Note: the PDK is modified. The flow below ran on ASAP7 with modified .lib files, in which the cells' delays, pin capacitances and power were randomly rescaled. The results are therefore not those of the original ASAP7. The other PDK files (.lef, .gds, wire RC) are unchanged.

===== config.mk =====
export PLATFORM = asap7
export DESIGN_NAME = window_motor_drive
export DESIGN_NICKNAME = d
export VERILOG_FILES = /design/src/rtl/window_motor_drive.sv
export SDC_FILE = /design/constraint.sdc
export NUM_CORES = 1
export LEC_CHECK = 0
export BUFFER_PORTS_ARGS = -buffer_cell BUFx2_ASAP7_75t_R
export CORE_MARGIN = 1.5
export CORE_UTILIZATION = 62
export CORNER = TC
export CTS_CLUSTER_DIAMETER = 30
export DETAILED_ROUTE_END_ITERATION = 16
export PLACE_DENSITY = 0.87
export SLEW_MARGIN = 30
export SYNTH_ARGS = -nofsm -noshare
export SYNTH_HDL_FRONTEND = slang
export SYNTH_SLANG_ARGS = --single-unit
export TC_NLDM_LIB_FILES = /design/modified/asap7sc7p5t_AO_RVT_TT_nldm_211120.lib /design/modified/asap7sc7p5t_INVBUF_RVT_TT_nldm_220122.lib /design/modified/asap7sc7p5t_OA_RVT_TT_nldm_211120.lib /design/modified/asap7sc7p5t_SIMPLE_RVT_TT_nldm_211120.lib /design/modified/asap7sc7p5t_SEQ_RVT_TT_nldm_220123.lib

===== constraint.sdc =====
# times in ps, capacitances in fF
create_clock -name clk -period 550 [get_ports clk]
set_input_delay 55 -clock clk [delete_from_list [all_inputs] [get_ports clk]]
set_output_delay 55 -clock clk [all_outputs]
set_load 1 [all_outputs]

===== src/rtl/window_motor_drive.sv =====
// window_motor_drive: turns open/close command levels into H-bridge direction
// drives. It stops on the end-of-travel limits and inserts a dead time before
// any reversal. It latches a fault on a run timeout or on contradictory limits.
module window_motor_drive #(
    parameter int unsigned RUN_TIMEOUT = 5_000_000,
    parameter int unsigned DEAD_TIME   = 1000,
    parameter int unsigned CNT_W       = 24
) (
    input  logic clk,
    input  logic n_reset,
    input  logic open_cw,
    input  logic close_ccw,
    input  logic limit_open,
    input  logic limit_closed,
    output logic motor_cw,
    output logic motor_ccw,
    output logic busy,
    output logic fault
);

    typedef enum logic [2:0] {
        S_IDLE    = 3'd0,
        S_RUN_CW  = 3'd1,
        S_RUN_CCW = 3'd2,
        S_DEAD    = 3'd3,
        S_FAULT   = 3'd4
    } state_e;

    typedef enum logic [1:0] {
        P_NONE = 2'd0,
        P_CW   = 2'd1,
        P_CCW  = 2'd2
    } pend_e;

    localparam logic [CNT_W-1:0] RUN_LAST  = CNT_W'(RUN_TIMEOUT - 1);
    localparam logic [CNT_W-1:0] DEAD_LAST = CNT_W'(DEAD_TIME - 1);

    state_e           state_q;
    pend_e            pend_q;
    pend_e            pend_d;
    logic [CNT_W-1:0] cnt_q;

    logic cw_only_c;
    logic ccw_only_c;
    logic both_limits_c;

    // Command and limit decode shared by every state.
    assign cw_only_c     = open_cw & ~close_ccw;
    assign ccw_only_c    = close_ccw & ~open_cw;
    assign both_limits_c = limit_open & limit_closed;

    // Pending direction as seen this cycle: the latest single-direction command wins.
    always_comb begin
        pend_d = pend_q;
        if (cw_only_c) begin
            pend_d = P_CW;
        end else if (ccw_only_c) begin
            pend_d = P_CCW;
        end
    end

    // Control FSM with registered drive and status outputs.
    always_ff @(posedge clk or negedge n_reset) begin
        if (!n_reset) begin
            state_q   <= S_IDLE;
            pend_q    <= P_NONE;
            cnt_q     <= '0;
            motor_cw  <= 1'b0;
            motor_ccw <= 1'b0;
            busy      <= 1'b0;
            fault     <= 1'b0;
        end else if (state_q != S_FAULT && both_limits_c) begin
            state_q   <= S_FAULT;
            pend_q    <= P_NONE;
            motor_cw  <= 1'b0;
            motor_ccw <= 1'b0;
            busy      <= 1'b0;
            fault     <= 1'b1;
        end else begin
            case (state_q)
                S_IDLE: begin
                    if (cw_only_c && !limit_open) begin
                        state_q  <= S_RUN_CW;
                        cnt_q    <= '0;
                        motor_cw <= 1'b1;
                        busy     <= 1'b1;
                    end else if (ccw_only_c && !limit_closed) begin
                        state_q   <= S_RUN_CCW;
                        cnt_q     <= '0;
                        motor_ccw <= 1'b1;
                        busy      <= 1'b1;
                    end
                end
                S_RUN_CW: begin
                    if (limit_open) begin
                        state_q  <= S_DEAD;
                        pend_q   <= P_NONE;
                        cnt_q    <= '0;
                        motor_cw <= 1'b0;
                    end else if (cnt_q == RUN_LAST) begin
                        state_q  <= S_FAULT;
                        motor_cw <= 1'b0;
                        busy     <= 1'b0;
                        fault    <= 1'b1;
                    end else if (ccw_only_c) begin
                        state_q  <= S_DEAD;
                        pend_q   <= P_CCW;
                        cnt_q    <= '0;
                        motor_cw <= 1'b0;
                    end else begin
                        cnt_q <= cnt_q + CNT_W'(1);
                    end
                end
                S_RUN_CCW: begin
                    if (limit_closed) begin
                        state_q   <= S_DEAD;
                        pend_q    <= P_NONE;
                        cnt_q     <= '0;
                        motor_ccw <= 1'b0;
                    end else if (cnt_q == RUN_LAST) begin
                        state_q   <= S_FAULT;
                        motor_ccw <= 1'b0;
                        busy      <= 1'b0;
                        fault     <= 1'b1;
                    end else if (cw_only_c) begin
                        state_q   <= S_DEAD;
                        pend_q    <= P_CW;
                        cnt_q     <= '0;
                        motor_ccw <= 1'b0;
                    end else begin
                        cnt_q <= cnt_q + CNT_W'(1);
                    end
                end
                S_DEAD: begin
                    if (cnt_q == DEAD_LAST) begin
                        pend_q <= P_NONE;
                        cnt_q  <= '0;
                        if (pend_d == P_CW && !limit_open) begin
                            state_q  <= S_RUN_CW;
                            motor_cw <= 1'b1;
                        end else if (pend_d == P_CCW && !limit_closed) begin
                            state_q   <= S_RUN_CCW;
                            motor_ccw <= 1'b1;
                        end else begin
                            state_q <= S_IDLE;
                            busy    <= 1'b0;
                        end
                    end else begin
                        pend_q <= pend_d;
                        cnt_q  <= cnt_q + CNT_W'(1);
                    end
                end
                S_FAULT: begin
                    motor_cw  <= 1'b0;
                    motor_ccw <= 1'b0;
                    busy      <= 1'b0;
                    fault     <= 1'b1;
                end
                default: begin
                    state_q   <= S_IDLE;
                    pend_q    <= P_NONE;
                    cnt_q     <= '0;
                    motor_cw  <= 1'b0;
                    motor_ccw <= 1'b0;
                    busy      <= 1'b0;
                    fault     <= 1'b0;
                end
            endcase
        end
    end

endmodule


===== asap7_excerpts/config.mk =====
# Excerpt of asap7/config.mk
# A value set with ?= is a default, which the design's own settings replace.
export DONT_USE_CELLS          = *x1p*_ASAP7* *xp*_ASAP7*
export DONT_USE_CELLS          += SDF* ICG*
export PLACE_DENSITY ?= 0.60
export MIN_ROUTING_LAYER       ?= M2
export MIN_CLK_ROUTING_LAYER   ?= M4
export MAX_ROUTING_LAYER       ?= M7

===== asap7_excerpts/tech.lef =====
# Excerpt of asap7/lef/asap7_tech_1x_201209.lef
LAYER M2
  TYPE ROUTING ;
  DIRECTION HORIZONTAL ;
  WIDTH 0.018 ;
  PITCH 0.045 0.036 ;
END M2
LAYER M3
  TYPE ROUTING ;
  DIRECTION VERTICAL ;
  PITCH 0.036 ;
  WIDTH 0.018 ;
END M3
LAYER M4
  TYPE ROUTING ;
  DIRECTION HORIZONTAL ;
  PITCH 0.048 ;
  WIDTH 0.024 ;
END M4
LAYER M5
  TYPE ROUTING ;
  DIRECTION VERTICAL ;
  PITCH 0.048 ;
  WIDTH 0.024 ;
END M5
LAYER M6
  TYPE ROUTING ;
  DIRECTION HORIZONTAL ;
  PITCH 0.064 ;
  WIDTH 0.032 ;
END M6
LAYER M7
  TYPE ROUTING ;
  DIRECTION VERTICAL ;
  PITCH 0.064 ;
  WIDTH 0.032 ;
  TYPE ROUTING ;
  DIRECTION VERTICAL ;
END M7
# Excerpt of asap7/lef/asap7sc7p5t_28_R_1x_220121a.lef
SITE asap7sc7p5t
  CLASS CORE ;
  SIZE 0.054 BY 0.270 ;
END asap7sc7p5t

===== asap7_excerpts/setRC.tcl =====
# Excerpt of asap7/setRC.tcl
# kohm/um and fF/um, for estimates until the routed wires are extracted.
set_layer_rc -layer M2 -resistance 4.62311E-02 -capacitance 1.84542E-01
set_layer_rc -layer M3 -resistance 3.63251E-02 -capacitance 1.53955E-01
set_layer_rc -layer M4 -resistance 2.03083E-02 -capacitance 1.89434E-01
set_layer_rc -layer M5 -resistance 1.93005E-02 -capacitance 1.71593E-01
set_layer_rc -layer M6 -resistance 1.18619E-02 -capacitance 1.76146E-01
set_layer_rc -layer M7 -resistance 1.25311E-02 -capacitance 1.47030E-01
set_wire_rc -signal -resistance 3.23151E-02 -capacitance 1.73323E-01
set_wire_rc -clock -resistance 5.13971E-02 -capacitance 1.44549E-01

===== asap7_excerpts/modified/cells.lib =====
/* modified .lib: these are not the original PDK's values */
/* An excerpt, not the whole library; the values are the modified ones that the flow read. It holds,
   for a selection of cell families, the type with the most instances after synthesis of run 1. It
   also covers part of the worst setup path after layout of run 1. Some of that path's arcs have
   their delay table, with only the index points near the path's slews and loads. Further tables are
   examples, with their first few index points only. Units and nominal conditions, the same in each
   file, are given once. Everything else is left out. */
/* /design/modified/asap7sc7p5t_AO_RVT_TT_nldm_211120.lib (modified) */
library (asap7sc7p5t_AO_RVT_TT_nldm_211120) {
  delay_model : table_lookup;
  capacitive_load_unit (1,ff);
  leakage_power_unit : "1pW";
  time_unit : "1ps";
  voltage_unit : "1V";
  nom_voltage : 0.7;
  lu_table_template (delay_template_7x7_x1) {
    variable_1 : input_net_transition;
    variable_2 : total_output_net_capacitance;
  }
  cell (AO21x1_ASAP7_75t_R) {
    area : 0.08748;
    leakage_power () {
      value : 246.306;
    }
    pin (Y) {
      direction : output;
      function : "(A1 * A2) + (B)";
    }
    pin (A1) {
      direction : input;
      capacitance : 0.639429;
    }
    pin (A2) {
      direction : input;
      capacitance : 0.655523;
    }
    pin (B) {
      direction : input;
      capacitance : 0.656348;
    }
  }
  cell (AOI21x1_ASAP7_75t_R) {
    area : 0.11664;
    pin (Y) {
      direction : output;
      function : "(!A1 * !B) + (!A2 * !B)";
      timing () {
        related_pin : "A2";
        timing_sense : negative_unate;
        timing_type : combinational;
        cell_fall (delay_template_7x7_x1) {
          index_1 ("10, 20, 40, 80");
          index_2 ("1.44, 2.88, 5.76");
          values ( \
            "16.8202, 23.0831, 35.4867", \
            "20.1757, 26.7282, 39.17", \
            "25.3369, 32.9674, 46.4105", \
            "32.6014, 42.1704, 58.1862" \
          );
        }
      }
    }
    pin (A1) {
      direction : input;
      capacitance : 1.2794;
    }
    pin (A2) {
      direction : input;
      capacitance : 1.10778;
    }
    pin (B) {
      direction : input;
      capacitance : 1.30453;
    }
  }
}
/* /design/modified/asap7sc7p5t_INVBUF_RVT_TT_nldm_220122.lib (modified) */
library (asap7sc7p5t_INVBUF_RVT_TT_nldm_211120) {
  lu_table_template (delay_template_7x7_x1) {
    variable_1 : input_net_transition;
    variable_2 : total_output_net_capacitance;
  }
  cell (BUFx6f_ASAP7_75t_R) {
    area : 0.1458;
    leakage_power () {
      value : 556.61;
    }
    pin (Y) {
      direction : output;
      function : "A";
      timing () {
        related_pin : "A";
        timing_sense : positive_unate;
        timing_type : combinational;
        cell_rise (delay_template_7x7_x1) {
          index_1 ("5, 10, 20");
          index_2 ("2.88, 5.76, 11.52");
          values ( \
            "22.474, 26.1789, 32.6852", \
            "25.1224, 28.8197, 35.3353", \
            "30.18, 33.8623, 40.3508" \
          );
        }
      }
    }
    pin (A) {
      direction : input;
      capacitance : 1.65996;
    }
  }
  cell (INVx1_ASAP7_75t_R) {
    area : 0.04374;
    leakage_power () {
      value : 82.3657;
    }
    pin (Y) {
      direction : output;
      function : "!A";
      timing () {
        related_pin : "A";
        timing_sense : negative_unate;
        timing_type : combinational;
        cell_rise (delay_template_7x7_x1) {
          index_1 ("5, 10, 20");
          index_2 ("0.72, 1.44, 2.88");
          values ( \
            "9.32465, 13.2857, 21.0269", \
            "11.7441, 15.6815, 23.3724", \
            "15.6508, 20.6126, 28.5722" \
          );
        }
      }
    }
    pin (A) {
      direction : input;
      capacitance : 0.588932;
    }
  }
}
/* /design/modified/asap7sc7p5t_OA_RVT_TT_nldm_211120.lib (modified) */
library (asap7sc7p5t_OA_RVT_TT_nldm_211120) {
  lu_table_template (delay_template_7x7_x1) {
    variable_1 : input_net_transition;
    variable_2 : total_output_net_capacitance;
  }
  power_lut_template (power_template_7x7_x1) {
    variable_1 : input_transition_time;
    variable_2 : total_output_net_capacitance;
  }
  cell (OAI21x1_ASAP7_75t_R) {
    area : 0.11664;
    leakage_power () {
      value : 205.925;
    }
    pin (Y) {
      direction : output;
      function : "(!A1 * !A2) + (!B)";
      timing () {
        related_pin : "A1";
        timing_sense : negative_unate;
        timing_type : combinational;
        cell_rise (delay_template_7x7_x1) {
          index_1 ("5, 10, 20");
          index_2 ("0.72, 1.44");
          values ( \
            "12.5012, 15.9495", \
            "14.3368, 17.8197", \
            "18.1442, 21.8078" \
          );
        }
      }
      internal_power () {
        related_pin : "B";
        when : "(!A1 * A2)";
        rise_power (power_template_7x7_x1) {
          index_1 ("5, 10, 20");
          index_2 ("0.72, 1.44, 2.88");
          values ( \
            "0.618829, 0.625476, 0.636156", \
            "0.600804, 0.612841, 0.617217", \
            "0.592971, 0.596489, 0.610366" \
          );
        }
      }
    }
    pin (A1) {
      direction : input;
      capacitance : 1.1569;
    }
    pin (A2) {
      direction : input;
      capacitance : 0.990597;
    }
    pin (B) {
      direction : input;
      capacitance : 1.30072;
    }
  }
}
/* /design/modified/asap7sc7p5t_SIMPLE_RVT_TT_nldm_211120.lib (modified) */
library (asap7sc7p5t_SIMPLE_RVT_TT_nldm_211120) {
  lu_table_template (delay_template_7x7_x1) {
    variable_1 : input_net_transition;
    variable_2 : total_output_net_capacitance;
  }
  power_lut_template (power_template_7x7_x1) {
    variable_1 : input_transition_time;
    variable_2 : total_output_net_capacitance;
  }
  cell (AND2x2_ASAP7_75t_R) {
    area : 0.08748;
    leakage_power () {
      value : 268.117;
    }
    pin (Y) {
      direction : output;
      function : "(A * B)";
    }
    pin (A) {
      direction : input;
      capacitance : 0.599324;
    }
    pin (B) {
      direction : input;
      capacitance : 0.652639;
    }
  }
  cell (AND3x4_ASAP7_75t_R) {
    area : 0.20412;
    pin (Y) {
      direction : output;
      function : "(A * B * C)";
      timing () {
        related_pin : "A";
        timing_sense : positive_unate;
        timing_type : combinational;
        cell_rise (delay_template_7x7_x1) {
          index_1 ("80, 160");
          index_2 ("2.88, 5.76, 11.52");
          values ( \
            "63.5655, 69.9537, 80.6091", \
            "78.4868, 85.0999, 95.7584" \
          );
        }
      }
    }
    pin (A) {
      direction : input;
      capacitance : 1.23369;
    }
    pin (B) {
      direction : input;
      capacitance : 1.18153;
    }
    pin (C) {
      direction : input;
      capacitance : 1.22114;
    }
  }
  cell (AND4x1_ASAP7_75t_R) {
    area : 0.10206;
    pin (Y) {
      direction : output;
      function : "(A * B * C * D)";
      timing () {
        related_pin : "A";
        timing_sense : positive_unate;
        timing_type : combinational;
        cell_rise (delay_template_7x7_x1) {
          index_1 ("40, 80");
          index_2 ("0.72, 1.44");
          values ( \
            "52.6648, 58.9168", \
            "63.3845, 69.6688" \
          );
        }
      }
    }
    pin (A) {
      direction : input;
      capacitance : 0.737329;
    }
    pin (B) {
      direction : input;
      capacitance : 0.685126;
    }
    pin (C) {
      direction : input;
      capacitance : 0.681137;
    }
    pin (D) {
      direction : input;
      capacitance : 0.704046;
    }
  }
  cell (AND5x1_ASAP7_75t_R) {
    area : 0.11664;
    pin (Y) {
      direction : output;
      function : "(A * B * C * D * E)";
      timing () {
        related_pin : "C";
        timing_sense : positive_unate;
        timing_type : combinational;
        cell_rise (delay_template_7x7_x1) {
          index_1 ("20, 40");
          index_2 ("5.76, 11.52, 23.04");
          values ( \
            "92.5159, 127.584, 195.628", \
            "97.8881, 132.989, 201.043" \
          );
        }
      }
    }
    pin (A) {
      direction : input;
      capacitance : 0.639163;
    }
    pin (B) {
      direction : input;
      capacitance : 0.579901;
    }
    pin (C) {
      direction : input;
      capacitance : 0.57875;
    }
    pin (D) {
      direction : input;
      capacitance : 0.580535;
    }
    pin (E) {
      direction : input;
      capacitance : 0.62623;
    }
  }
  cell (AND5x2_ASAP7_75t_R) {
    area : 0.2916;
    pin (Y) {
      direction : output;
      function : "(A * B * C * D * E)";
      timing () {
        related_pin : "E";
        timing_sense : positive_unate;
        timing_type : combinational;
        cell_rise (delay_template_7x7_x1) {
          index_1 ("20, 40, 80");
          index_2 ("5.76, 11.52");
          values ( \
            "78.5361, 98.0933", \
            "83.0417, 102.587", \
            "89.615, 109.366" \
          );
        }
      }
    }
    pin (A) {
      direction : input;
      capacitance : 1.23679;
    }
    pin (B) {
      direction : input;
      capacitance : 1.17672;
    }
    pin (C) {
      direction : input;
      capacitance : 1.21249;
    }
    pin (D) {
      direction : input;
      capacitance : 1.17505;
    }
    pin (E) {
      direction : input;
      capacitance : 1.15932;
    }
  }
  cell (MAJx2_ASAP7_75t_R) {
    area : 0.13122;
    leakage_power () {
      value : 255.633;
    }
    pin (Y) {
      direction : output;
      function : "(A * B) + (A * C) + (B * C)";
      timing () {
        related_pin : "A";
        timing_sense : positive_unate;
        timing_type : combinational;
        cell_rise (delay_template_7x7_x1) {
          index_1 ("5, 10, 20");
          index_2 ("1.44, 2.88");
          values ( \
            "29.4388, 34.6626", \
            "31.4427, 36.6561", \
            "35.837, 41.03" \
          );
        }
      }
    }
    pin (A) {
      direction : input;
      capacitance : 0.675308;
    }
    pin (B) {
      direction : input;
      capacitance : 1.27431;
    }
    pin (C) {
      direction : input;
      capacitance : 1.08368;
    }
  }
  cell (NAND2x1_ASAP7_75t_R) {
    area : 0.08748;
    leakage_power () {
      value : 123.168;
    }
    pin (Y) {
      direction : output;
      function : "(!A) + (!B)";
    }
    pin (A) {
      direction : input;
      capacitance : 1.22783;
    }
    pin (B) {
      direction : input;
      capacitance : 1.22801;
    }
  }
  cell (NAND2x2_ASAP7_75t_R) {
    area : 0.1458;
    pin (Y) {
      direction : output;
      function : "(!A) + (!B)";
      timing () {
        related_pin : "B";
        timing_sense : negative_unate;
        timing_type : combinational;
        cell_rise (delay_template_7x7_x1) {
          index_1 ("40, 80");
          index_2 ("11.52, 23.04");
          values ( \
            "60.9171, 94.01", \
            "81.2041, 115.821" \
          );
        }
      }
    }
    pin (A) {
      direction : input;
      capacitance : 2.38334;
    }
    pin (B) {
      direction : input;
      capacitance : 2.529;
    }
  }
  cell (NOR2x1_ASAP7_75t_R) {
    area : 0.08748;
    leakage_power () {
      value : 146.072;
    }
    pin (Y) {
      direction : output;
      function : "(!A * !B)";
      timing () {
        related_pin : "A";
        timing_sense : negative_unate;
        timing_type : combinational;
        cell_rise (delay_template_7x7_x1) {
          index_1 ("5, 10");
          index_2 ("0.72, 1.44, 2.88");
          values ( \
            "10.3507, 13.4797, 19.6439", \
            "12.0276, 15.1813, 21.3775" \
          );
        }
      }
    }
    pin (A) {
      direction : input;
      capacitance : 1.31178;
    }
    pin (B) {
      direction : input;
      capacitance : 1.33251;
    }
  }
  cell (OR3x1_ASAP7_75t_R) {
    area : 0.08748;
    leakage_power () {
      value : 163.986;
    }
    pin (Y) {
      direction : output;
      function : "(A) + (B) + (C)";
      timing () {
        related_pin : "A";
        timing_sense : positive_unate;
        timing_type : combinational;
        cell_rise (delay_template_7x7_x1) {
          index_1 ("5, 10");
          index_2 ("0.72, 1.44, 2.88");
          values ( \
            "12.2403, 15.0558, 20.4062", \
            "13.782, 16.5921, 21.951" \
          );
        }
      }
      internal_power () {
        related_pin : "C";
        rise_power (power_template_7x7_x1) {
          index_1 ("5, 10, 20");
          index_2 ("0.72, 1.44, 2.88");
          values ( \
            "0.102394, 0.106678, 0.110375", \
            "0.098619, 0.102823, 0.10719", \
            "0.0946895, 0.0979771, 0.10157" \
          );
        }
      }
    }
    pin (A) {
      direction : input;
      capacitance : 0.66249;
    }
    pin (B) {
      direction : input;
      capacitance : 0.619429;
    }
    pin (C) {
      direction : input;
      capacitance : 0.61975;
    }
  }
  cell (TIEHIx1_ASAP7_75t_R) {
    area : 0.04374;
    leakage_power () {
      value : 2.06933;
    }
    pin (H) {
      direction : output;
      function : "1";
    }
  }
  cell (XOR2x2_ASAP7_75t_R) {
    area : 0.16038;
    leakage_power () {
      value : 342.192;
    }
    pin (Y) {
      direction : output;
      function : "(A * !B) + (!A * B)";
      timing () {
        related_pin : "A";
        timing_sense : positive_unate;
        timing_type : combinational;
        when : "!B";
        cell_rise (delay_template_7x7_x1) {
          index_1 ("5, 10, 20");
          index_2 ("1.44, 2.88");
          values ( \
            "28.4447, 33.2688", \
            "29.9343, 34.7551", \
            "32.6963, 37.4946" \
          );
        }
      }
    }
    pin (A) {
      direction : input;
      capacitance : 1.25234;
    }
    pin (B) {
      direction : input;
      capacitance : 1.32196;
    }
  }
}
/* /design/modified/asap7sc7p5t_SEQ_RVT_TT_nldm_220123.lib (modified) */
library (asap7sc7p5t_SEQ_RVT_TT_nldm_220123) {
  lu_table_template (delay_template_7x7) {
    variable_1 : input_net_transition;
    variable_2 : total_output_net_capacitance;
  }
  power_lut_template (passive_power_template_7x1) {
    variable_1 : input_transition_time;
  }
  cell (DFFASRHQNx1_ASAP7_75t_R) {
    area : 0.37908;
    leakage_power () {
      value : 392.435;
    }
    pin (QN) {
      direction : output;
      function : "IQN";
      timing () {
        related_pin : "CLK";
        timing_sense : non_unate;
        timing_type : rising_edge;
        cell_rise (delay_template_7x7) {
          index_1 ("40, 80");
          index_2 ("5.76, 11.52");
          values ( \
            "93.3661, 118.612", \
            "101.585, 126.849" \
          );
        }
      }
    }
    pin (CLK) {
      direction : input;
      capacitance : 0.59714;
      internal_power () {
        when : "(!D * !RESETN * !SETN * !QN)";
        rise_power (passive_power_template_7x1) {
          index_1 ("5, 10, 20");
          values ( \
            "0.365809, 0.361828, 0.355142" \
          );
        }
      }
    }
    pin (D) {
      direction : input;
      capacitance : 0.724566;
    }
    pin (RESETN) {
      direction : input;
      capacitance : 0.954329;
    }
    pin (SETN) {
      direction : input;
      capacitance : 1.39249;
    }
    ff (IQN,IQNN) {
      clear : "!SETN";
      clocked_on : "CLK";
      next_state : "!D";
      preset : "!RESETN";
    }
  }
}

# results with the modified .lib
-- After elaboration in Yosys (flattened, before gate mapping)
Index checks and enable logic that the tools add are counted.
W data, S select, Z words.
- register bits after elaboration: 33
- input port bits: 6
- output and inout bits: 4
- logic and storage cells: 130
- $add $sub $neg: 1
- eq/ne operators: 33
- multiplexer cells: 65
- bitwise logic cells: 7
- reduce and logical (&&, ||, !) cells: 17
- operators by type and width (cell ; number):
    $mux W24 ; 9
    $pmux W24 S5 ; 1
    $ne A3 B3 Y1 const B ; 14
    $mux W3 ; 10
    $mux W1 ; 28
    $add A24 B1 Y24 const B ; 1
    $eq A24 B10 Y1 const B ; 1
    $eq A24 B23 Y1 const B ; 1
    $mux W2 ; 11
    $ne A4 B4 Y1 const B ; 4
    $pmux W1 S4 ; 4
    $pmux W3 S5 ; 1
    $reduce_and A5 Y1 ; 3
    $ne A5 B5 Y1 const B ; 2
    $pmux W2 S4 ; 1
    $reduce_and A7 Y1 ; 1
    $eq A3 B2 Y1 const B ; 2
    $ne A2 B2 Y1 const B ; 3
    $reduce_and A6 Y1 ; 1
    $logic_and A1 B1 Y1 ; 5
    $ne A2 B1 Y1 const B ; 2
    $not A1 Y1 ; 4
    $reduce_and A4 Y1 ; 1
    $reduce_or A2 Y1 ; 2
    8 further kinds ; 11

-- Longest topological paths before layout
Gate-level depths: netlist of run 1.
- depth in word-level cells: 11
- mapped depth: 9
- depth with buffers taken out: 6

-- Worst setup path before layout of run 1
No wires, ideal clock.
- path type: reg2reg
- from: register cnt_q[15]
- to: register cnt_q[16]
- library setup time: 24.8 ps
- data arrival time: 462.0 ps
- data required time: 525.2 ps
- path slack: 63.2 ps
- stages on the path, launching flop included: 8
- buffers on the path: 1
- period minus slack after synthesis: 486.8 ps
- cell sequence: DFFASRHQNx1 > AND4x1 > AND5x1 > AND5x2 > AOI21x1 > NAND2x2 > BUFx12f > AND3x4
- word-level cells in the longest chain between the ends: 5
- elaborated cells on any way between the ends: 14
- classes of those cells: add/sub: 1; eq/ne: 4; mux: 8; reduce/logical: 1
- ends and longest elaborated chain (element ; line ; text):
    start, declared ; 41 ; logic [CNT_W-1:0] cnt_q;
    start signal, assigned ; 111 ; cnt_q <= cnt_q + CNT_W'(1);
    start signal, assigned ; 131 ; cnt_q <= cnt_q + CNT_W'(1);
    start signal, assigned ; 150 ; cnt_q <= cnt_q + CNT_W'(1);
    $add A24 B1 Y24 ; 111, 131, 150 ;
    $mux W24 (on tied branches) ; 125, 105 ;
    $mux W24 (on tied branches) ; 120, 100 ;
    $mux W24 (on tied branches) ; 115, 95 ;
    $pmux W24 S5 ; 80 ; case (state_q)
Several ways; a longest one is shown, not always the timed one. The select of a mux whose other input is x is not followed.
A chain may end at the register's enable or synchronous reset.

-- Final worst setup path of run 1
- from: register cnt_q[15]
- to: register cnt_q[20]
Same word-level chain as after synthesis.

-- The excerpt's cells in the synthesized netlist of run 1
- cells by type (library cell ; number ; area of all instances (um^2)):
    DFFASRHQNx1 ; 33 ; 12.510
    OR3x1 ; 22 ; 1.925
    AND2x2 ; 17 ; 1.487
    INVx1 ; 16 ; 0.700
    OAI21x1 ; 14 ; 1.633
    NAND2x1 ; 12 ; 1.050
    AO21x1 ; 9 ; 0.787
    NOR2x1 ; 7 ; 0.612
    AND3x4 ; 6 ; 1.225
    XOR2x2 ; 6 ; 0.962
    AND5x1 ; 6 ; 0.700
    AOI21x1 ; 5 ; 0.583
    AND4x1 ; 4 ; 0.408
    BUFx6f ; 3 ; 0.437
    AND5x2 ; 1 ; 0.292
    NAND2x2 ; 1 ; 0.146
    MAJx2 ; 1 ; 0.131
    TIEHIx1 ; 1 ; 0.044
    other types (25) ; 80 ; 9.390
    all cells ; 244 ; 35.021

-- Worst setup path after layout of run 1, arc by arc
Extracted parasitics: loads include the wires, and delays are computed at the effective capacitance, not at the whole load.
- path type: reg2reg
- launch clock arrival: 94.6 ps
- arc by arc (library cell ; arc ; transitions ; wire delay to the input (ps) ; input slew (ps) ; output load (fF) ; cell delay (ps)):
    DFFASRHQNx1 ; CLK->QN ; rise->rise ; 0.0 ; 60.7 ; 5.96 ; 98.1
    AND4x1 ; A->Y ; rise->rise ; 0.8 ; 69.3 ; 0.72 ; 60.5
    AND5x1 ; C->Y ; rise->rise ; 0.1 ; 23.1 ; 1.28 ; 66.0
    AND5x2 ; E->Y ; rise->rise ; 0.2 ; 32.4 ; 3.35 ; 73.1
    AOI21x1 ; A2->Y ; rise->fall ; 0.2 ; 37.1 ; 5.24 ; 42.8
    NAND2x2 ; B->Y ; fall->rise ; 0.3 ; 77.7 ; 14.77 ; 89.1
    AND3x4 ; A->Y ; rise->rise ; 2.1 ; 118.7 ; 0.85 ; 66.2
- data arrival time: 594.1 ps
- data required time: 621.4 ps
- path slack: 27.3 ps

# results with the modified .lib
==> out/results.ini, run 1 <==
[outcome]
status=completed

[clock_network]
cts_tree=built
clk_pin_slew_ps=64
cts.path.max_buffers=2
cts_setup_buffers=0
cts_num_sinks=33
cts_made_buffers=5
cts_resized=0
htreeDepth=2
cts_root_buf=BUFx2
insertion_delay_ps=96

[timing]
finClkSkew_ps=11.5
min_period_ps=523
final.period_utilization=0.950
worst_slew_pin_slew_ps=183
whs_ps=16.5
fin_tns_setup_ps=0
drv_slew=0
setup_viol=0
hold_viol_final=0
fmax_mhz=1910
slew_headroom=0.427
rsz0062_at_grt=false

[drt]
dr_wl_m4_um=62
final_antenna_net_count=0
drtPass1Iterations=4
wirelength_um=642
drt-wirelength-per-cell_um=1.85
wl_m2_um=236
wl_m3_um=327
drtIter0Drc=69
via_count=2572
drcViolationCount=0
avgViaCountPerCell=7.41

[critical_path]
crit_path_start=cnt_q[15]
rr_worst_depth=6
r2r-start=cnt_q[15]
worst-path-max-fanout=13
worstSetupPathType=flop to flop
reg2reg_to=cnt_q[20]
crit_end=cnt_q[20]
cp-start-kind=flop
end_kind=flop
critPathRequiredTime_ps=621
worstPathArrival_ps=594
r2r_slack_ps=27

[layout]
drive_gt1_frac=0.341
finalNetCount=298
utilization=0.717
syn_to_final_growth_pct=11.2
antennaDiodeCount=0
final_cell_mix=DFFASRHQNx1, TIEHIx1, OR3x1

[yosys]
yosys_warnings=1
synthTopCellsByArea=DFFASRHQNx1, OR3x1, OAI21x1
synth_top_area_cell=DFFASRHQNx1
yosys_register_bits=33
synthFlopType=DFFASRHQNx1
syn_area_um2=35.0
avgSynthCellArea_um2=0.144
synth_seq_area_share=0.357
synth.top_cell.area_share=0.357
async_flop_share=1.00
synth_cell_types=43
synthCells=244

[floorplan]
dieHeight_um=10.5
boundaryPins=10
die_x_um=10.5
start_util=0.645
die-area_um2=111
design.core.area_um2=54.3
row_count=27

[power]
peakVddDrop_mv=2.41
powerDensity_nw_per_um2=9570
p_leak_nw=45.5
total_power_mw=0.373

[global_route]
grtUsageTotal=0.0719
grt_pass1_wl_mm=1.06
grt_max_degree=34
grt_overflow_total=0
grt_pass1_vias=2284

[place]
post-dp-hpwl_um=469
port_buffers=9
gp_congestion=0.558

[job]
maxCapViolations=0

[min_path]
hp-class=input port to async pin

## sequential cells by signal, summed over array words and instances, names as in the netlist
signal	count
fault	1
motor_cw	1
pend_q	2
motor_ccw	1
state_q	3
busy	1
cnt_q	24
## logic make-up (layout without fill, tap and decap cells)
kind of cell | count (synthesis) | count (layout) | share of synthesized area
and+or+nand+nor | 107 | 108 | 0.315
AOI/OAI and AO/OA | 68 | 68 | 0.231
DFF | 33 | 33 | 0.357
buffers and inverters | 25 | 41 | 0.0504
xor gates and xnor gates | 9 | 9 | 0.0412
adders and majority gates | 1 | 1 | 0.00375
other | 1 | 33 | 0.00125
## routing by layer
metal  global-route usage  share of wire
M6                      0              0
M3                  0.143           0.51
M5                 0.0196          0.025
M4                 0.0186          0.097
M2                  0.167           0.37
M7                      0              0
## power by group
group | switching, mW | internal [mW]
combinational | 0.104 | 0.118
clock | 0.0322 | 0.0155
sequential | 0.0146 | 0.0882
total | 0.151 | 0.222
## worst max-delay path, stage by stage, from the launching register on
cell and delay (ps):
DFFASRHQNx1 98, AND4x1 61, AND5x1 66, AND5x2 73
AOI21x1 43, NAND2x2 89, AND3x4 66
## how the worst min path moves through the flow
stage,start,end,slack [ps],cells after the start
2_1_floorplan,n_reset,busy,33,0
3_3_place_gp,fault,fault,87,2
3_5_place_dp,fault,fault,87,2
4_1_cts,n_reset,cnt_q[2],18,2
5_1_grt,n_reset,cnt_q[1],15,2
6_report,n_reset,cnt_q[2],16,2
## metrics by stage
step	area (µm²)	instances	setup slack [ps]
final	39.0	347	27.3
after global routing	39.0	347	16.1
after CTS	38.9	346	13.6
after detailed placement	38.2	337	23.2
after global placement	38.2	337	28.1
after floorplan	36.4	276	63.2
## cell usage after synthesis, types with 4 or more instances
cell type,instances
AND2x2,17
AND3x1,10
AND3x4,6
AND4x1,4
AND5x1,6
AO21x1,9
AOI21x1,5
DFFASRHQNx1,33
INVx1,16
NAND2x1,12
NOR2x1,7
OA211x2,11
OA21x2,11
OAI21x1,14
OR2x2,8
OR3x1,22
OR4x1,6
XOR2x2,6
## final cells by class
type	instances	area, µm²
sequential	33	12.5
clock inverter	3	0.248
inverter	17	0.758
tie	33	1.44
timing repair buffer	16	1.27
tap	54	1.57
fill	301	15.4
clock buffer	5	0.365
multi-input combinational	186	20.8
## what timing repair did
item,CTS,global route
setup endpoints to repair,0,3
endpoints found under the hold margin,33,0
hold buffers,1,0
Power figures use the tool's default switching activity.
==> run 2: changes to the inputs <==
--- a/config.mk
+++ b/config.mk
@@ -5,13 +5,13 @@
 export SDC_FILE = /design/constraint.sdc
 export NUM_CORES = 1
 export LEC_CHECK = 0
-export BUFFER_PORTS_ARGS = -buffer_cell BUFx2_ASAP7_75t_R
 export CORE_MARGIN = 1.5
-export CORE_UTILIZATION = 62
+export CORE_UTILIZATION = 63
 export CORNER = TC
 export CTS_CLUSTER_DIAMETER = 30
 export DETAILED_ROUTE_END_ITERATION = 16
-export PLACE_DENSITY = 0.87
+export DONT_BUFFER_PORTS = 1
+export PLACE_DENSITY = 0.86
 export SLEW_MARGIN = 30
 export SYNTH_ARGS = -nofsm -noshare
 export SYNTH_HDL_FRONTEND = slang
# results with the modified .lib
==> run 2 against run 1 <==
  * Setup slack worse by 11 ps
  * Clock power is 4.8% higher
  * Sequential cell count stayed put
  * Critical path depth is 1 higher
  * Worst hold slack worse by 0.53 ps
  * Via count is 0.89% higher
  * Die area is 1.1% lower
  * First-iteration DRC count is 12% lower
  * Non-clock buffer count is 1 lower
  * Core utilization is 0.96 points higher
  * Total power is 2.1% higher
  * Largest power group unchanged
  * Highest routed layer unchanged
==> out/results.ini, run 2 (same netlist as run 1, synthesis figures left out) <==
[drt]
wirelength_um=647  ; +0.78%
drtPass1Iterations=4  ; unchanged
wl_m3_um=314  ; -4.0%
wl_m2_um=240  ; +1.7%
final_antenna_net_count=0  ; unchanged
drtIter0Drc=61  ; -12%
drt-wirelength-per-cell_um=1.87  ; +1.1%
via_count=2595  ; +0.89%
top_layer=M5
avgViaCountPerCell=7.50  ; +1.2%
drcViolationCount=0  ; unchanged
dr_wl_m4_um=78  ; +26%

[layout]
largest_reg_flops=24  ; unchanged
final_cell_mix=DFFASRHQNx1, TIEHIx1, OR3x1
top_register=cnt_q
finalNetCount=297  ; -0.34%
reg.largest.list=cnt_q (24), state_q (3), pend_q (2)
drive_gt1_frac=0.339  ; -0.00226
syn_to_final_growth_pct=11.9
design_area_um2=39.2  ; +0.60%
antennaDiodeCount=0  ; unchanged

[critical_path]
critPathRequiredTime_ps=639  ; +17 ps
r2r_slack_ps=17  ; -11 ps
rr_worst_depth=7  ; +1
r2r-start=state_q[0]
reg2reg_to=cnt_q[19]
cp-start-kind=flop
worst-path-max-fanout=13  ; unchanged
worstPathArrival_ps=622  ; +28 ps
end_kind=flop
worstSetupPathType=flop to flop

[floorplan]
start_util=0.649  ; +0.00471
die_x_um=10.5  ; -0.57%
dieHeight_um=10.5  ; -0.57%
die-area_um2=109  ; -1.1%
design.core.area_um2=53.9  ; -0.72%
row_count=27  ; unchanged
boundaryPins=10  ; unchanged

[global_route]
grt_pass1_vias=2266  ; -0.79%
grt_pass1_wl_mm=1.06  ; about the same
grtUsageTotal=0.0727  ; +0.000872
grt_max_degree=34  ; unchanged
grt_overflow_total=0  ; unchanged

[timing]
drv_slew=0  ; unchanged
final.period_utilization=0.970  ; +0.0192
setup_viol=0  ; unchanged
worst_slew_pin_slew_ps=115  ; -68.4 ps
slew_headroom=0.641  ; +0.214
finClkSkew_ps=9.78  ; -1.77 ps
hold_viol_final=0  ; unchanged
rsz0062_at_grt=false
min_period_ps=533  ; +10.6 ps
whs_ps=15.9  ; -0.528 ps
fmax_mhz=1880  ; -2.0%
fin_ws_ps=16.7  ; -10.6 ps

[min_path]
hold_path_end=pend_q[0]
hp-class=input port to flop
whs_path_depth=3
hold_path_startpoint=close_ccw

[place]
post-dp-hpwl_um=460  ; -2.0%
gp_congestion=0.543  ; -2.8%
post-place-ws_ps=-0.597  ; -23.8 ps
port_buffers=0  ; -9
placed_cell_area_um2=37.4  ; -2.0%

[job]
maxCapViolations=0  ; unchanged

[power]
total_power_mw=0.381  ; +2.1%
p_leak_nw=46.3  ; +1.8%
peakVddDrop_mv=2.70  ; +12%
powerDensity_nw_per_um2=9710  ; +1.5%

[clock_network]
cts_made_buffers=5  ; unchanged
cts_num_sinks=33  ; unchanged
clk_pin_slew_ps=55  ; -9 ps
htreeDepth=2  ; unchanged
insertion_delay_ps=94  ; -2 ps
cts_tree=built
cts.path.max_buffers=2  ; unchanged
cts_root_buf=BUFx2

[outcome]
status=completed

## run 2: layout make-up
type / count / area [µm²]
inverters: 17 / 0.758
multi-input cells: 186 / 20.8
fillers: 274 / 14.7
tie cells: 33 / 1.44
flip-flops and latches: 33 / 12.5
well taps: 54 / 1.57
clock inverters: 2 / 0.131
repair buffers: 15 / 1.39
clock buffers: 6 / 0.539
## run 2: power by group
group	switching (mW)	internal (mW)	leakage, nW
clock	0.0295	0.0205	0.994
sequential	0.0159	0.0882	6.69
combinational	0.104	0.123	38.6
total	0.149	0.231	46.3
## run 2: through the flow
step | TNS (ps) | instances | utilization
after CTS | -7.49 | 340 | 0.716
after floorplan | 0 | 276 | -
final | 0 | 346 | 0.727
after global routing | 0 | 346 | 0.727
after detailed placement | -1.41 | 327 | 0.694
after global placement | 0 | 327 | 0.694
## run 2: routing by layer
layer / GRT usage / vias to the layer above
M3: 0.142 / 214
M2: 0.173 / 1406
M5: 0.0185 / 0
M4: 0.0208 / 20
M6: 0 / 0
M7: 0 / -
M1: - / 955
## run 2: worst max-delay path by stage
stage                     from   endpoint  slack, ps  depth (start not counted)
CTS                 state_q[2]  cnt_q[10]         -2                          6
detailed placement  state_q[2]  cnt_q[15]       -0.6                          6
finish              state_q[0]  cnt_q[19]         17                          7
floorplan            cnt_q[15]  cnt_q[16]         63                          7
global route        state_q[0]  cnt_q[19]          4                          7
global placement    state_q[0]  cnt_q[20]          9                          6
## run 2: critical path: stages, from the launching register on
cell         delay [ps]
DFFASRHQNx1          97
BUFx3                64
AO32x1               62
AO21x2               79
AOI21x1              68
BUFx6f               51
NAND2x2              33
OA211x2              74
## run 2: what timing repair did
item | CTS | global route
pin swaps | 0 | 1
gates cloned | 1 | 0
hold buffers | 4 | 2
setup buffers | 0 | 4
endpoints found under the hold margin | 35 | 20
setup endpoints to repair | 11 | 13
==> run 3: changes to the inputs <==
--- a/config.mk
+++ b/config.mk
@@ -12,6 +12,7 @@
 export DETAILED_ROUTE_END_ITERATION = 16
 export DONT_BUFFER_PORTS = 1
 export PLACE_DENSITY = 0.86
+export RECOVER_POWER = 25
 export SLEW_MARGIN = 30
 export SYNTH_ARGS = -nofsm -noshare
 export SYNTH_HDL_FRONTEND = slang
# results with the modified .lib
==> run 3 against run 2 <==
  * Global-route usage unchanged
  * Register-to-register slack about the same
  * Clock-buffer cell count unchanged
  * Maximum frequency decreased by 0.17%
  * Core utilization decreased by 0.19 points
==> out/results.ini, run 3 (same netlist as run 1, synthesis figures left out) <==
[outcome]
status=completed

[layout]
final_cell_mix=DFFASRHQNx1, TIEHIx1, OR3x1
drive_gt1_frac=0.339  ; unchanged
largest_reg_flops=24  ; unchanged
finalNetCount=297  ; unchanged
utilization=0.725  ; -0.00189
syn_to_final_growth_pct=11.6
top_register=cnt_q
reg.largest.list=cnt_q (24), state_q (3), pend_q (2)
antennaDiodeCount=0  ; unchanged

[clock_network]
cts_root_buf=BUFx2
cts_num_sinks=33  ; unchanged
insertion_delay_ps=94  ; about the same
htreeDepth=2  ; unchanged
cts_tree=built
clk_pin_slew_ps=54  ; about the same
cts.path.max_buffers=2  ; unchanged
cts_made_buffers=5  ; unchanged

[critical_path]
worstPathArrival_ps=623  ; about the same
path_buf_inv=2  ; unchanged
cp_slowest_cell=DFFASRHQNx1
cp-start-kind=flop
cpLargestDelayFamily=compound AO/OA/AOI/OAI gates
path_cells=BUFx3 -> AO32x1 -> AO21x2 -> AOI21x1 -> BUFx6f -> NAND2x2 -> OA211x2
worstSetupPathType=flop to flop
critical_path.max_stage_delay_ps=97  ; about the same
end_kind=flop
worst-path-max-fanout=13  ; unchanged
r2r_slack_ps=16  ; about the same
critPathRequiredTime_ps=639  ; about the same

[drt]
drt-wirelength-per-cell_um=1.86  ; -0.46%
final_antenna_net_count=0  ; unchanged
drtIter0Drc=52  ; -15%
drcViolationCount=0  ; unchanged
avgViaCountPerCell=7.47  ; -0.46%
drtPass1Iterations=4  ; unchanged
wirelength_um=644  ; -0.46%
via_count=2583  ; -0.46%

[power]
peakVddDrop_mv=2.70  ; about the same
pwr-share-seq=0.274  ; about the same
p_sw_frac=0.393  ; about the same
p_clk_frac=0.131  ; about the same
total_power_mw=0.380  ; about the same
p_int_mw=0.231  ; -0.10%
power_switching_mw=0.149  ; about the same
comb_power_share=0.595  ; about the same
powerDensity_nw_per_um2=9730  ; +0.22%
p_leak_nw=46.1  ; -0.50%

[timing]
hold_viol_final=0  ; unchanged
rsz0062_at_grt=false
fin_tns_setup_ps=0  ; unchanged
finClkSkew_ps=10.3  ; +0.519 ps
fmax_mhz=1870  ; -0.17%
slew_headroom=0.168  ; -0.473
whs_ps=16.2  ; +0.322 ps
drv_slew=0  ; unchanged
setup_viol=0  ; unchanged
final.period_utilization=0.971  ; +0.00164
min_period_ps=534  ; +0.900 ps
worst_slew_pin_slew_ps=266  ; +151 ps

[global_route]
grt_pass1_vias=2266  ; unchanged
grt_max_degree=34  ; unchanged
grt_overflow_total=0  ; unchanged
grtUsageTotal=0.0727  ; unchanged
grt_pass1_wl_mm=1.06  ; unchanged

[floorplan]
design.core.area_um2=53.9  ; unchanged
start_util=0.649  ; unchanged
dieHeight_um=10.5  ; unchanged
die-area_um2=109  ; unchanged
boundaryPins=10  ; unchanged
die_x_um=10.5  ; unchanged
row_count=27  ; unchanged

[min_path]
hp-class=input port to flop

[place]
port_buffers=0  ; unchanged
gp_congestion=0.543  ; unchanged
post-dp-hpwl_um=460  ; unchanged

[job]
maxCapViolations=0  ; unchanged

[run 3: cell types whose count changed in the layout (fill, tap and decap cells not counted)]
cell	previous run	this run
BUFx8	2	1
BUFx2	10	11
[run 3: what timing repair did]
action | CTS | global route
endpoints found under the hold margin | 35 | 20
setup endpoints to repair | 11 | 13
cloned | 1 | 0
hold buffers | 4 | 2
setup buffers | 0 | 4
pin swaps | 0 | 1
[run 3: final timing paths]
path                                 start        end  depth (start not counted)
worst min register to register   pend_q[1]  pend_q[1]                          2
min in group asynchronous          n_reset   cnt_q[2]                          3
max in group asynchronous          n_reset  cnt_q[16]                          3
worst max-delay path            state_q[0]  cnt_q[19]                          7
worst min-delay path             close_ccw  pend_q[0]                          3
worst max register to register  state_q[0]  cnt_q[19]                          7
[run 3: power by group through the flow]
stage | logic (mW) | clock network, mW | registers, mW
4_1_cts | 0.213 | 0.0500 | 0.104
5_1_grt | 0.232 | 0.0525 | 0.105
2_1_floorplan | 0.215 | 0 | 0.102
3_3_place_gp | 0.204 | 0 | 0.106
3_5_place_dp | 0.204 | 0 | 0.107
6_report | 0.226 | 0.0499 | 0.104
[run 3: metal layers]
layer  track usage  wire, µm  vias up
M3           0.142       318      193
M5          0.0185        13        0
M1               -         -      955
M2           0.173       243     1412
M7               0         0        -
M6               0         0        0
M4          0.0208        68       23
[run 3: final cells by class]
class	instances	area (µm²)
tap	54	1.57
multi-input combinational	186	20.8
tie	33	1.44
clock inverter	2	0.131
fill	275	14.8
timing repair buffer	15	1.28
clock buffer	6	0.539
sequential	33	12.5
inverter	17	0.758
[run 3: worst reg2reg max path: stages (launching register included)]
cell         delay, ps
DFFASRHQNx1         97
BUFx3               64
AO32x1              62
AO21x2              79
AOI21x1             69
BUFx6f              51
NAND2x2             34
OA211x2             76
[run 3: metrics by stage]
stage	setup slack [ps]	area, µm²	std cells
final	15.8	39.1	346
after CTS	-1.66	38.6	340
after global routing	3.69	39.1	346
after floorplan	63.2	36.4	276
after global placement	8.71	37.4	327
after detailed placement	-0.597	37.4	327
